--- src/rtl/uart_sample_pkg.sv ---
// Shared constants and state encodings for the UART sample receiver.
package uart_sample_pkg;

  localparam logic [7:0] ASCII_C = 8'h43;
  localparam logic [7:0] ASCII_H = 8'h48;
  localparam logic [7:0] ASCII_0 = 8'h30;

  typedef enum logic [1:0] {
    RxIdle,
    RxStart,
    RxData,
    RxStop
  } rx_state_e;

  typedef enum logic [2:0] {
    WaitC,
    WaitH,
    WaitId,
    WaitMsb,
    WaitLsb
  } parse_state_e;

  // Channel expected to follow ch in a well-ordered stream.
  function automatic logic [1:0] next_ch(input logic [1:0] ch);
    return ch + 2'd1;
  endfunction

endpackage

--- src/rtl/uart_rx.sv ---
// 8N1 byte receiver: synchronizes rx, finds the start edge and samples mid-bit.
module uart_rx
  import uart_sample_pkg::*;
#(
  parameter int unsigned CLK_FREQ = 12_000_000,
  parameter int unsigned BAUD     = 115200
) (
  input  logic       clk,
  input  logic       rst_n,
  input  logic       rx,
  output logic       byte_valid,
  output logic [7:0] byte_data,
  output logic       frame_err
);

  localparam int unsigned BIT_DIV = CLK_FREQ / BAUD;
  localparam int unsigned CNT_W   = $clog2(BIT_DIV + 1);
  localparam logic [CNT_W-1:0] HALF_CNT = CNT_W'(BIT_DIV / 2);
  localparam logic [CNT_W-1:0] FULL_CNT = CNT_W'(BIT_DIV - 1);

  logic             rx_meta_q, rx_sync_q, rx_prev_q;
  rx_state_e        state_q, state_d;
  logic [CNT_W-1:0] cnt_q, cnt_d;
  logic [2:0]       bit_idx_q, bit_idx_d;
  logic [7:0]       shift_q, shift_d;
  logic             byte_valid_q, byte_valid_d;
  logic             frame_err_q, frame_err_d;
  logic             fall, cnt_zero;

  // Two-flop synchronizer plus one delayed copy for edge detection, all idle high.
  always_ff @(posedge clk or negedge rst_n) begin
    if (!rst_n) begin
      rx_meta_q <= 1'b1;
      rx_sync_q <= 1'b1;
      rx_prev_q <= 1'b1;
    end else begin
      rx_meta_q <= rx;
      rx_sync_q <= rx_meta_q;
      rx_prev_q <= rx_sync_q;
    end
  end

  // A low stop bit leaves rx_prev_q low, so no new start until the line has been high.
  assign fall     = rx_prev_q & ~rx_sync_q;
  assign cnt_zero = (cnt_q == '0);

  // Receiver state register.
  always_ff @(posedge clk or negedge rst_n) begin
    if (!rst_n) begin
      state_q      <= RxIdle;
      cnt_q        <= '0;
      bit_idx_q    <= '0;
      shift_q      <= '0;
      byte_valid_q <= 1'b0;
      frame_err_q  <= 1'b0;
    end else begin
      state_q      <= state_d;
      cnt_q        <= cnt_d;
      bit_idx_q    <= bit_idx_d;
      shift_q      <= shift_d;
      byte_valid_q <= byte_valid_d;
      frame_err_q  <= frame_err_d;
    end
  end

  // Next-state logic: count down to zero, then act on the sampled line.
  always_comb begin
    state_d      = state_q;
    cnt_d        = cnt_q;
    bit_idx_d    = bit_idx_q;
    shift_d      = shift_q;
    byte_valid_d = 1'b0;
    frame_err_d  = 1'b0;
    unique case (state_q)
      RxIdle: begin
        if (fall) begin
          state_d = RxStart;
          cnt_d   = HALF_CNT;
        end
      end
      RxStart: begin
        if (!cnt_zero) begin
          cnt_d = cnt_q - 1'b1;
        end else if (!rx_sync_q) begin
          state_d   = RxData;
          cnt_d     = FULL_CNT;
          bit_idx_d = '0;
        end else begin
          state_d = RxIdle;  // glitch, silently dropped
        end
      end
      RxData: begin
        if (!cnt_zero) begin
          cnt_d = cnt_q - 1'b1;
        end else begin
          shift_d   = {rx_sync_q, shift_q[7:1]};
          cnt_d     = FULL_CNT;
          bit_idx_d = bit_idx_q + 3'd1;
          if (bit_idx_q == 3'd7) state_d = RxStop;
        end
      end
      RxStop: begin
        if (!cnt_zero) begin
          cnt_d = cnt_q - 1'b1;
        end else begin
          state_d = RxIdle;
          if (rx_sync_q) byte_valid_d = 1'b1;
          else           frame_err_d  = 1'b1;
        end
      end
      default: state_d = RxIdle;
    endcase
  end

  assign byte_valid = byte_valid_q;
  assign byte_data  = shift_q;
  assign frame_err  = frame_err_q;

endmodule

--- src/rtl/uart_sample_receiver.sv ---
// Decodes "CH<id><msb><lsb>" frames from a UART stream into four sample registers.
module uart_sample_receiver
  import uart_sample_pkg::*;
#(
  parameter int unsigned CLK_FREQ = 12_000_000,
  parameter int unsigned BAUD     = 115200
) (
  input  logic               clk,
  input  logic               rst_n,
  input  logic               rx,
  output logic signed [15:0] sample_out0,
  output logic signed [15:0] sample_out1,
  output logic signed [15:0] sample_out2,
  output logic signed [15:0] sample_out3,
  output logic               sample_valid,
  output logic [1:0]         sample_ch,
  output logic               frame_err,
  output logic               seq_err
);

  logic       byte_valid;
  logic [7:0] byte_data;
  logic       rx_frame_err;

  uart_rx #(
    .CLK_FREQ (CLK_FREQ),
    .BAUD     (BAUD)
  ) u_rx (
    .clk        (clk),
    .rst_n      (rst_n),
    .rx         (rx),
    .byte_valid (byte_valid),
    .byte_data  (byte_data),
    .frame_err  (rx_frame_err)
  );

  parse_state_e    state_q, state_d;
  logic [1:0]      ch_q, ch_d;
  logic [7:0]      msb_q, msb_d;
  logic [3:0][15:0] sample_q, sample_d;
  logic            sample_valid_q, sample_valid_d;
  logic [1:0]      sample_ch_q, sample_ch_d;
  logic            seq_err_q, seq_err_d;
  logic [1:0]      prev_ch_q, prev_ch_d;
  logic            prev_vld_q, prev_vld_d;
  logic [7:0]      id_off;

  // Parser and output registers.
  always_ff @(posedge clk or negedge rst_n) begin
    if (!rst_n) begin
      state_q        <= WaitC;
      ch_q           <= '0;
      msb_q          <= '0;
      sample_q       <= '0;
      sample_valid_q <= 1'b0;
      sample_ch_q    <= '0;
      seq_err_q      <= 1'b0;
      prev_ch_q      <= '0;
      prev_vld_q     <= 1'b0;
    end else begin
      state_q        <= state_d;
      ch_q           <= ch_d;
      msb_q          <= msb_d;
      sample_q       <= sample_d;
      sample_valid_q <= sample_valid_d;
      sample_ch_q    <= sample_ch_d;
      seq_err_q      <= seq_err_d;
      prev_ch_q      <= prev_ch_d;
      prev_vld_q     <= prev_vld_d;
    end
  end

  // Wraps below ASCII_0, so one compare covers the whole '0'..'3' range.
  assign id_off = byte_data - ASCII_0;

  // Frame parser; a framing error always abandons the frame in progress.
  always_comb begin
    state_d        = state_q;
    ch_d           = ch_q;
    msb_d          = msb_q;
    sample_d       = sample_q;
    sample_valid_d = 1'b0;
    sample_ch_d    = sample_ch_q;
    seq_err_d      = 1'b0;
    prev_ch_d      = prev_ch_q;
    prev_vld_d     = prev_vld_q;
    if (rx_frame_err) begin
      state_d = WaitC;
    end else if (byte_valid) begin
      unique case (state_q)
        WaitC: begin
          if (byte_data == ASCII_C) state_d = WaitH;
        end
        WaitH: begin
          if (byte_data == ASCII_H)      state_d = WaitId;
          else if (byte_data == ASCII_C) state_d = WaitH;
          else                           state_d = WaitC;
        end
        WaitId: begin
          if (id_off < 8'd4) begin
            ch_d    = id_off[1:0];
            state_d = WaitMsb;
          end else if (byte_data == ASCII_C) begin
            state_d = WaitH;
          end else begin
            state_d = WaitC;
          end
        end
        WaitMsb: begin
          msb_d   = byte_data;
          state_d = WaitLsb;
        end
        WaitLsb: begin
          state_d        = WaitC;
          sample_d[ch_q] = {msb_q, byte_data};
          sample_valid_d = 1'b1;
          sample_ch_d    = ch_q;
          seq_err_d      = prev_vld_q && (ch_q != next_ch(prev_ch_q));
          prev_ch_d      = ch_q;
          prev_vld_d     = 1'b1;
        end
        default: state_d = WaitC;
      endcase
    end
  end

  assign sample_out0  = sample_q[0];
  assign sample_out1  = sample_q[1];
  assign sample_out2  = sample_q[2];
  assign sample_out3  = sample_q[3];
  assign sample_valid = sample_valid_q;
  assign sample_ch    = sample_ch_q;
  assign seq_err      = seq_err_q;
  assign frame_err    = rx_frame_err;

endmodule
--- config.mk ---
export PLATFORM = ihp-sg13g2
export DESIGN_NAME = uart_sample_receiver
export DESIGN_NICKNAME = d
export VERILOG_FILES = /design/src/rtl/uart_sample_pkg.sv /design/src/rtl/uart_rx.sv /design/src/rtl/uart_sample_receiver.sv
export SDC_FILE = /design/constraint.sdc
export NUM_CORES = 1
export LEC_CHECK = 0
export BUFFER_PORTS_ARGS = -buffer_cell sg13g2_buf_2
export CORE_ASPECT_RATIO = 1.5
export CORE_MARGIN = 17
export CORE_UTILIZATION = 40
export DETAILED_ROUTE_END_ITERATION = 10
export GPL_TIMING_DRIVEN = 0
export SYNTH_ARGS = -nofsm -noshare
export SYNTH_HDL_FRONTEND = slang
export SYNTH_HIERARCHICAL = 1
export SYNTH_SLANG_ARGS = --single-unit
--- constraint.sdc ---
create_clock -name clk -period 2.7 [get_ports clk]
set_input_delay 0.405 -clock clk [delete_from_list [all_inputs] [get_ports clk]]
set_output_delay 0.405 -clock clk [all_outputs]
set_load 0.03 [all_outputs]
==> summary.md, run 1 <==
| Metric | Value |
|---|---|
| Drt first-iter violations | `approximately 110` |
| Primary FF master, synth | `dfrbpq_1` |
| CTS resizes | `0` |
| Antenna violations before repair | `0` |
| Via density | `6.31` |
| CTS tree | `done` |
| WP data arrival | `1880 ps` |
| Final hold slack | `around 190 ps` |
| Core area | `19800 µm²` |
| I/O pin count | `72` |
| #FFs+latches synth | `approximately 110` |
| Switching Fraction | `0.165` |
| Syn Std Cell Area | `approximately 8100 µm²` |
| Largest buffer count on any clock path | `2` |
| Worst skew pair latency | `approximately 300 ps` |
| Worst slew pin tran | `around 400 ps` |
| Die width | `about 150 µm` |
| Crit-path slowest cell | `nor3_2` |
| Setup repair after global routing missed its margin | `no` |
| Root Buffer | `buf_8` |
| Largest family of logic cells by synthesized area | `multiplexers` |
| Nets | `454` |
| Max VDD drop | `around 3.5 mV` |
| ANT nets after route | `0` |
| Ys Warns | `4` |
| Reg power frac | `0.591` |
| NetSw | `0.000640 W` |
| H-tree depth | `4` |
| Row cnt | `45` |
| Vias in the first global route | `between 3000 and 4000` |
| Critical Path RT | `approximately 2900 ps` |
| GRT Util Overall | `0.0651` |
| First-pass GRT wire length | `between 20000 and 25000 µm` |
| Synth top area share | `0.644` |
| Post-DP HPWL | `roughly 11000 µm` |
| Avg Cell Area, Syn | `~25 µm²` |
| Worst-path clk slew | `roughly 30 ps` |
| Compound-gate portion of the synthesized area | `0.0356` |
| Failing checks | `fanout limit` |
| Combinational share of power | `0.066` |
| Worst Skew | `roughly 7.3 ps` |
| Pwr per Cell Area | `between 300 and 400 nW/µm²` |
| Clk pwr share | `0.343` |
| Tmin final | `approximately 1700 ps` |
| Vert. Die Dim | `approximately 210 µm` |
| Gr ovfl total | `0` |
| Synth Instances | `around 330` |
| Slew HR | `0.841` |
| Crit end category | `flop` |
| Fin. max-slew vios | `0` |
| Biggest area consumer among synthesized cells | `dfrbpq_1` |
| Hold Crit Class | `flop to flop` |
| FF+latch area | `between 5000 and 6000 µm²` |
| Post-synth cell types | `34` |
| Area delta synth->final | `20.4%` |
| Die area | `31400 µm²` |
| Critical Path Fanout Max | `8` |
| Tap Cells | `0` |
| Layout cell share with drive strength beyond 1 | `0.233` |
| Post-synthesis xor/xnor area fraction | `0.00178` |
| GP Congestion | `0.462` |
| Internal | `~0.0032 W` |
| Leakage | `between 600 and 700 nW` |
| Period utilization | `0.631` |
| Max-fanout violation count | `1` |
| Hold buffers post-CTS | `0` |
| Mux contribution to synthesized area | `0.189` |
| Total power | `0.00388 W` |
| Post-CTS Setup Inserts | `0` |
| Via count | `about 2900` |
| Post-synthesis simple-gate area fraction | `0.0976` |
| Max Cap Viol | `0` |
| Element type at the critical path start | `flop` |
| Largest net degree at the start of global routing | `17` |
| Drt pass-1 iters | `4` |
| Avg WL per Cell | `32.0 µm` |
| Fillers | `about 1100` |
| Fin Setup TNS | `0 ps` |
| Sequential area share after synthesis | `0.644` |
| Final Util | `0.496` |
| Status | `finished with violations` |
| Final Hold Vio Count | `0` |
| DRC viols | `0` |
| Crit Path Class | `flop to flop` |
| Multi-input gate area in the final layout | `between 2000 and 3000 µm²` |
| Largest cells by area after synthesis | `dfrbpq_1 (64%), mux2_1 (19%), o21ai_1 (1.4%), buf_8 (1.2%), nor2_1 (1.1%)` |
| Mapped Nets | `331` |
| Max Freq | `about 0.59 GHz` |
| Final setup fails | `0` |
| CP max stage delay | `~320 ps` |
| Total CTS buffers | `17` |
| # port buffers | `between 70 and 80` |
| Worst-path cell chain | `nor2b_2 > nand3_1 > buf_4 > nor3_2 > buf_8 > buf_1 > mux2_1` |
| TritonCTS Sinks | `~110` |
| Diodes inserted | `0` |
| Starting Density | `0.412` |
| Routed wire length | `roughly 15000 µm` |
## routing by layer
| metal | vias up | routed length (µm) | share of wire | GRT usage |
|---|---|---|---|---|
| Metal5 | - | 0 | 0 | 0 |
| Metal4 | 0 | 330 | 0.023 | 0.00144 |
| Metal3 | 51 | 5870 | 0.40 | 0.0949 |
| Metal2 | 1306 | 8350 | 0.57 | 0.172 |
| Metal1 | 1507 | - | - | - |
## power groups by stage
| stage | clock (W) | combinational, W | sequential, W |
|---|---|---|---|
| floorplan | 0 | 0.000182 | 0.00230 |
| global placement | 0 | 0.000232 | 0.00232 |
| detailed placement | 0 | 0.000254 | 0.00232 |
| CTS | 0.00135 | 0.000256 | 0.00230 |
| global route | 0.00141 | 0.000287 | 0.00230 |
| finish | 0.00133 | 0.000256 | 0.00230 |
## cell usage after synthesis, types with 6 or more instances
cell,n
mux2_1,85
dfrbpq_1,107
nor2b_1,7
nand2b_1,6
a21oi_1,7
inv_1,12
nor2_1,12
nor4_1,6
nand3_1,9
nand2_1,11
o21ai_1,13
## placed cells by master, fill, tap and decap left out, types with 2 or more instances in the layout
| cell type | n |
|---|---|
| nor2_1 | 12 |
| nand2_1 | 11 |
| and2_1 | 2 |
| buf_2 | 74 |
| nand4_1 | 5 |
| mux2_1 | 85 |
| buf_1 | 36 |
| and4_1 | 2 |
| a221oi_1 | 5 |
| o21ai_1 | 13 |
| or4_1 | 2 |
| buf_8 | 5 |
| buf_4 | 3 |
| buf_16 | 16 |
| inv_1 | 17 |
| dfrbpq_1 | 107 |
| nor4_1 | 6 |
| nand3_1 | 9 |
| nand2b_1 | 6 |
| a21oi_1 | 7 |
| nor3_1 | 5 |
| nor2b_1 | 7 |
| nor3_2 | 3 |
| and3_1 | 2 |
| a21o_1 | 2 |
| or2_1 | 3 |
## cells by family (layout without fill, tap and decap cells)
kind of cell | Yosys count | count (layout)
compound gates | 28 | 28
xor+xnor | 1 | 1
buf+inv | 26 | 152
flops | 107 | 107
mux | 85 | 85
simple gates | 81 | 81
## flip-flops by register name, summed over array words and instances, names as in the netlist, 2 cells and up
register and count:
ch_q 2, msb_q 8, prev_ch_q 2, sample_out0 16, sample_out1 16, sample_out2 16, sample_out3 16, state_q 3
u_rx/bit_idx_q 3, u_rx/byte_data 8, u_rx/cnt_q 7, u_rx/state_q 2
## final timing paths
| kind | startpoint | to | slack, ps | cells after the start |
|---|---|---|---|---|
| setup / recovery | u_rx/byte_valid | sample_out0[7] | 1000 | 7 |
| hold / removal | u_rx/rx_meta_q | u_rx/rx_sync_q | 190 | 0 |
| setup reg to reg | u_rx/byte_valid | sample_out0[7] | 1000 | 7 |
| hold reg to reg | u_rx/rx_meta_q | u_rx/rx_sync_q | 190 | 0 |
| max in group asynchronous | rst_n | sample_out3[4] | 1580 | 4 |
| min in group asynchronous | rst_n | sample_out3[2] | 450 | 2 |
## layout make-up
| cell class | instances | share of cell area |
|---|---|---|
| Sequential cell | 107 | 0.535 |
| Multi-Input combinational cell | 195 | 0.269 |
| Clock buffer | 17 | 0.0764 |
| Clock inverter | 5 | 0.00278 |
| Timing Repair Buffer | 104 | 0.0901 |
| Inverter | 13 | 0.00740 |
| Buffer | 13 | 0.0191 |
## stage by stage
step / worst slack (ps) / instances / area [µm²]
after floorplan: 1500 / 328 / 8140
after global placement: 735 / 399 / 8790
after detailed placement: 999 / 432 / 9030
after CTS: 990 / 454 / 9800
after global routing: 849 / 454 / 9800
final: 997 / 454 / 9800
## critical path, delay by kind of cell, from the launching register on
kind                   cells  cell delay, ps
muxes                      1             220
buffers and inverters      3             540
and+or+nand+nor            3             570
DFF                        1             240
Note: power is estimated with default switching activity, not from simulation.
==> run 2: changes to the inputs <==
Settings changed: ABC_AREA set to 1.
Clock period 2.7 ns to 1.4 ns, I/O delays scaled along.
==> run 2 against run 1 <==
The run still ends with fanout limit unresolved. Utilization increased by 0.71 points. Die area hardly changed. Worst hold slack got worse by 170 ps. Clock power increased by 93%. Maximum frequency rose by 32%. Critical path depth rose by 5. Worst setup slack got worse by 890 ps. Cell count rose by 31%. Synthesized cell count grew 39%. Critical endpoint is now u_rx/cnt_q[5]. Largest cell class unchanged. Largest power group unchanged.
==> summary.md, run 2 <==
| Metric | Value |
|---|---|
| Max Freq | `a little under 0.8 GHz` |
| Mapped Nets | `around 460` |
| Sequential area share after synthesis | `0.644` |
| GRT Util Overall | `0.0681` |
| Slew HR | `0.905` |
| Vert. Die Dim | `approximately 210 µm` |
| GP Congestion | `0.471` |
| Post-DP HPWL | `~12000 µm` |
| Routed Metal2 length | `8980 µm` |
| Routed wl Metal3 | `5930 µm` |
| Worst slew pin tran | `between 200 and 250 ps` |
| Nets | `slightly below 600` |
| Tmin final | `approximately 1300 ps` |
| Reg2Reg Launch Point | `u_rx/cnt_q[1]` |
| Leakage | `roughly 670 nW` |
| Final hold slack | `between 20 and 30 ps` |
| Fin. max-slew vios | `0` |
| Placed Cells | `558` |
| H-tree depth | `4` |
| Reg2reg end | `u_rx/cnt_q[5]` |
| #FFs+latches synth | `107` |
| Most common cell after layout, fill and taps aside | `nand2_1` |
| Failing checks | `fanout limit` |
| Worst skew pair latency | `slightly above 300 ps` |
| Die width | `roughly 150 µm` |
| Final setup fails | `0` |
| Largest net degree at the start of global routing | `17` |
| Hold Crit Class | `input pin to flop` |
| Total power | `0.00788 W` |
| Commonest cells in the synthesized netlist | `nand2_1 (119), dfrbpq_1 (107), o21ai_1 (88)` |
| Synth top area share | `0.644` |
| Largest family of logic cells by synthesized area | `simple AND/OR/NAND/NOR gates` |
| Starting Density | `0.412` |
| Core area | `about 20000 µm²` |
| Period utilization | `0.924` |
| Via count | `between 3000 and 4000` |
| Metal4 wire length | `approximately 500 µm` |
| Via density | `5.84` |
| CP max stage delay | `approximately 190 ps` |
| Largest buffer count on any clock path | `2` |
| WHS Endpoint | `u_rx/rx_meta_q` |
| Worst Skew | `20.4 ps` |
| Max-fanout violation count | `1` |
| Diodes inserted | `0` |
| Tap Cells | `0` |
| Avg WL per Cell | `between 20 and 30 µm` |
| Root Buffer | `buf_8` |
| Row cnt | `45` |
| Non-filler cells, final | `around 600` |
| Reg2Reg Depth | `12` |
| Area delta synth->final | `22.2%` |
| Pwr per Cell Area | `792 nW/µm²` |
| Die area | `31400 µm²` |
| Element type at the critical path start | `flop` |
| Layout cell share with drive strength beyond 1 | `0.211` |
| Crit-path slowest cell | `dfrbpq_1` |
| # port buffers | `71` |
| Drt pass-1 iters | `4` |
| CTS tree | `done` |
| Compound-gate portion of the synthesized area | `0.110` |
| DRC viols | `0` |
| Mux contribution to synthesized area | `0.00245` |
| Primary FF master, synth | `dfrbpq_1` |
| TritonCTS Sinks | `107` |
| Drt first-iter violations | `185` |
| Final instance area | `9940 µm²` |
| Worst-path cell chain | `nor2_2 > nand3_1 > nor2b_2 > buf_1 > buf_1 > buf_1 > buf_1 > buf_1 > buf_1 > xnor2_1 > nor2_1 > o21ai_1` |
| Critical Path Fanout Max | `4` |
| Gr ovfl total | `0` |
| Vias in the first global route | `about 3500` |
| Post-synthesis simple-gate area fraction | `0.178` |
| Crit end category | `flop` |
| Flop2flop setup slack | `~110 ps` |
| Worst min-delay path startpoint | `rx` |
| Post-synthesis xor/xnor area fraction | `0.0125` |
| Avg Cell Area, Syn | `approximately 18 µm²` |
| Post-synth cell types | `27` |
| WP data arrival | `roughly 1500 ps` |
| Final Hold Vio Count | `0` |
| Setup repair after global routing missed its margin | `no` |
| Leading cell type by number of instances after synthesis | `nand2_1` |
| Ys Warns | `4` |
| Synth Instances | `between 400 and 500` |
| Worst-path clk slew | `roughly 30 ps` |
| First-pass GRT wire length | `roughly 24000 µm` |
| Biggest area consumer among synthesized cells | `dfrbpq_1` |
| Hold buffers post-CTS | `0` |
| Highest-count cells in the layout ignoring fill and taps | `nand2_1 (119), dfrbpq_1 (106), o21ai_1 (88), buf_2 (82), inv_1 (52)` |
| Max VDD drop | `around 9.2 mV` |
| Critical Path RT | `roughly 1600 ps` |
| Crit Path Class | `flop to flop` |
| Worst Hold Path Cells | `2` |
| Antenna violations before repair | `0` |
| Largest cells by area after synthesis | `dfrbpq_1 (64%), nand2_1 (11%), o21ai_1 (9.8%), inv_1 (3.1%), nor2_1 (2.2%)` |
| Routed wire length | `around 15000 µm` |
| Syn Std Cell Area | `between 8000 and 9000 µm²` |
| I/O pin count | `a little over 70` |
| ANT nets after route | `0` |
| Max Cap Viol | `0` |
| Status | `finished with violations` |
| CP most frequent cell | `buf_1` |
| DP Area | `between 9000 and 10000 µm²` |
| Total CTS buffers | `17` |
-- run 2: what timing repair did --
action                                  CTS  global route
resized for setup                         0             6
gates cloned                              0             0
pin swaps                                 1             4
endpoints found under the setup margin    8            31
setup buffers                             2            14
-- run 2: kinds of logic (layout without fill, tap and decap cells) --
kind of cell | count (synthesis) | in the layout
AO/OA/AOI/OAI | 98 | 98
XOR/XNOR | 7 | 7
buffers and inverters | 61 | 202
flip-flops | 107 | 107
multiplexers | 1 | 1
AND/OR/NAND/NOR | 181 | 181
-- run 2: worst max-delay path by stage --
stage	start	endpoint	slack, ps
CTS	state_q[2]	sample_out0[13]	50
global route	u_rx/cnt_q[1]	u_rx/cnt_q[5]	3
detailed placement	u_rx/cnt_q[0]	u_rx/byte_data[1]	-70
global placement	rst_n	sample_out0[6]	-390
floorplan	u_rx/cnt_q[0]	u_rx/bit_idx_q[0]	300
finish	u_rx/cnt_q[1]	u_rx/cnt_q[5]	110
-- run 2: cell type report --
type                            instances  area (µm²)
Fill cell                            1135        9820
Sequential cell                       107        5240
Multi-Input combinational cell        287        2460
Timing Repair Buffer                  119        1030
Clock buffer                           17         749
Inverter                               47         256
Buffer                                 14         178
Clock inverter                          5        27.2
-- run 2: metrics by stage --
stage | setup TNS [ps] | worst slack, ps | utilization
4_1_cts | 0 | 46.5 | 0.496
5_1_grt | 0 | 2.69 | 0.503
2_1_floorplan | 0 | 301 | -
3_5_place_dp | -407 | -69.4 | 0.456
6_report | 0 | 107 | 0.503
3_3_place_gp | -37620 | -390 | 0.444
-- run 2: where the power goes --
group / internal [W] / switching, W / total (W)
clock network: 0.00172 / 0.000851 / 0.00257
logic: 0.000263 / 0.000458 / 0.000721
registers: 0.00445 / 0.000136 / 0.00458
total: 0.00643 / 0.00144 / 0.00788
-- run 2: layer usage --
metal   global-route usage  vias to the layer above  part of all wire
Metal5                   0                        -           0.00058
Metal4             0.00389                        2             0.033
Metal3              0.0950                       88              0.38
Metal2               0.183                     1551              0.58
Metal1                   -                     1837                 -
-- run 2: worst max-delay path, delay by kind of cell (launching register included) --
family / cells / cell delay (ps)
buf+inv: 6 / 410
flops: 1 / 190
simple gates: 4 / 420
xor+xnor: 1 / 80
compound gates: 1 / 80
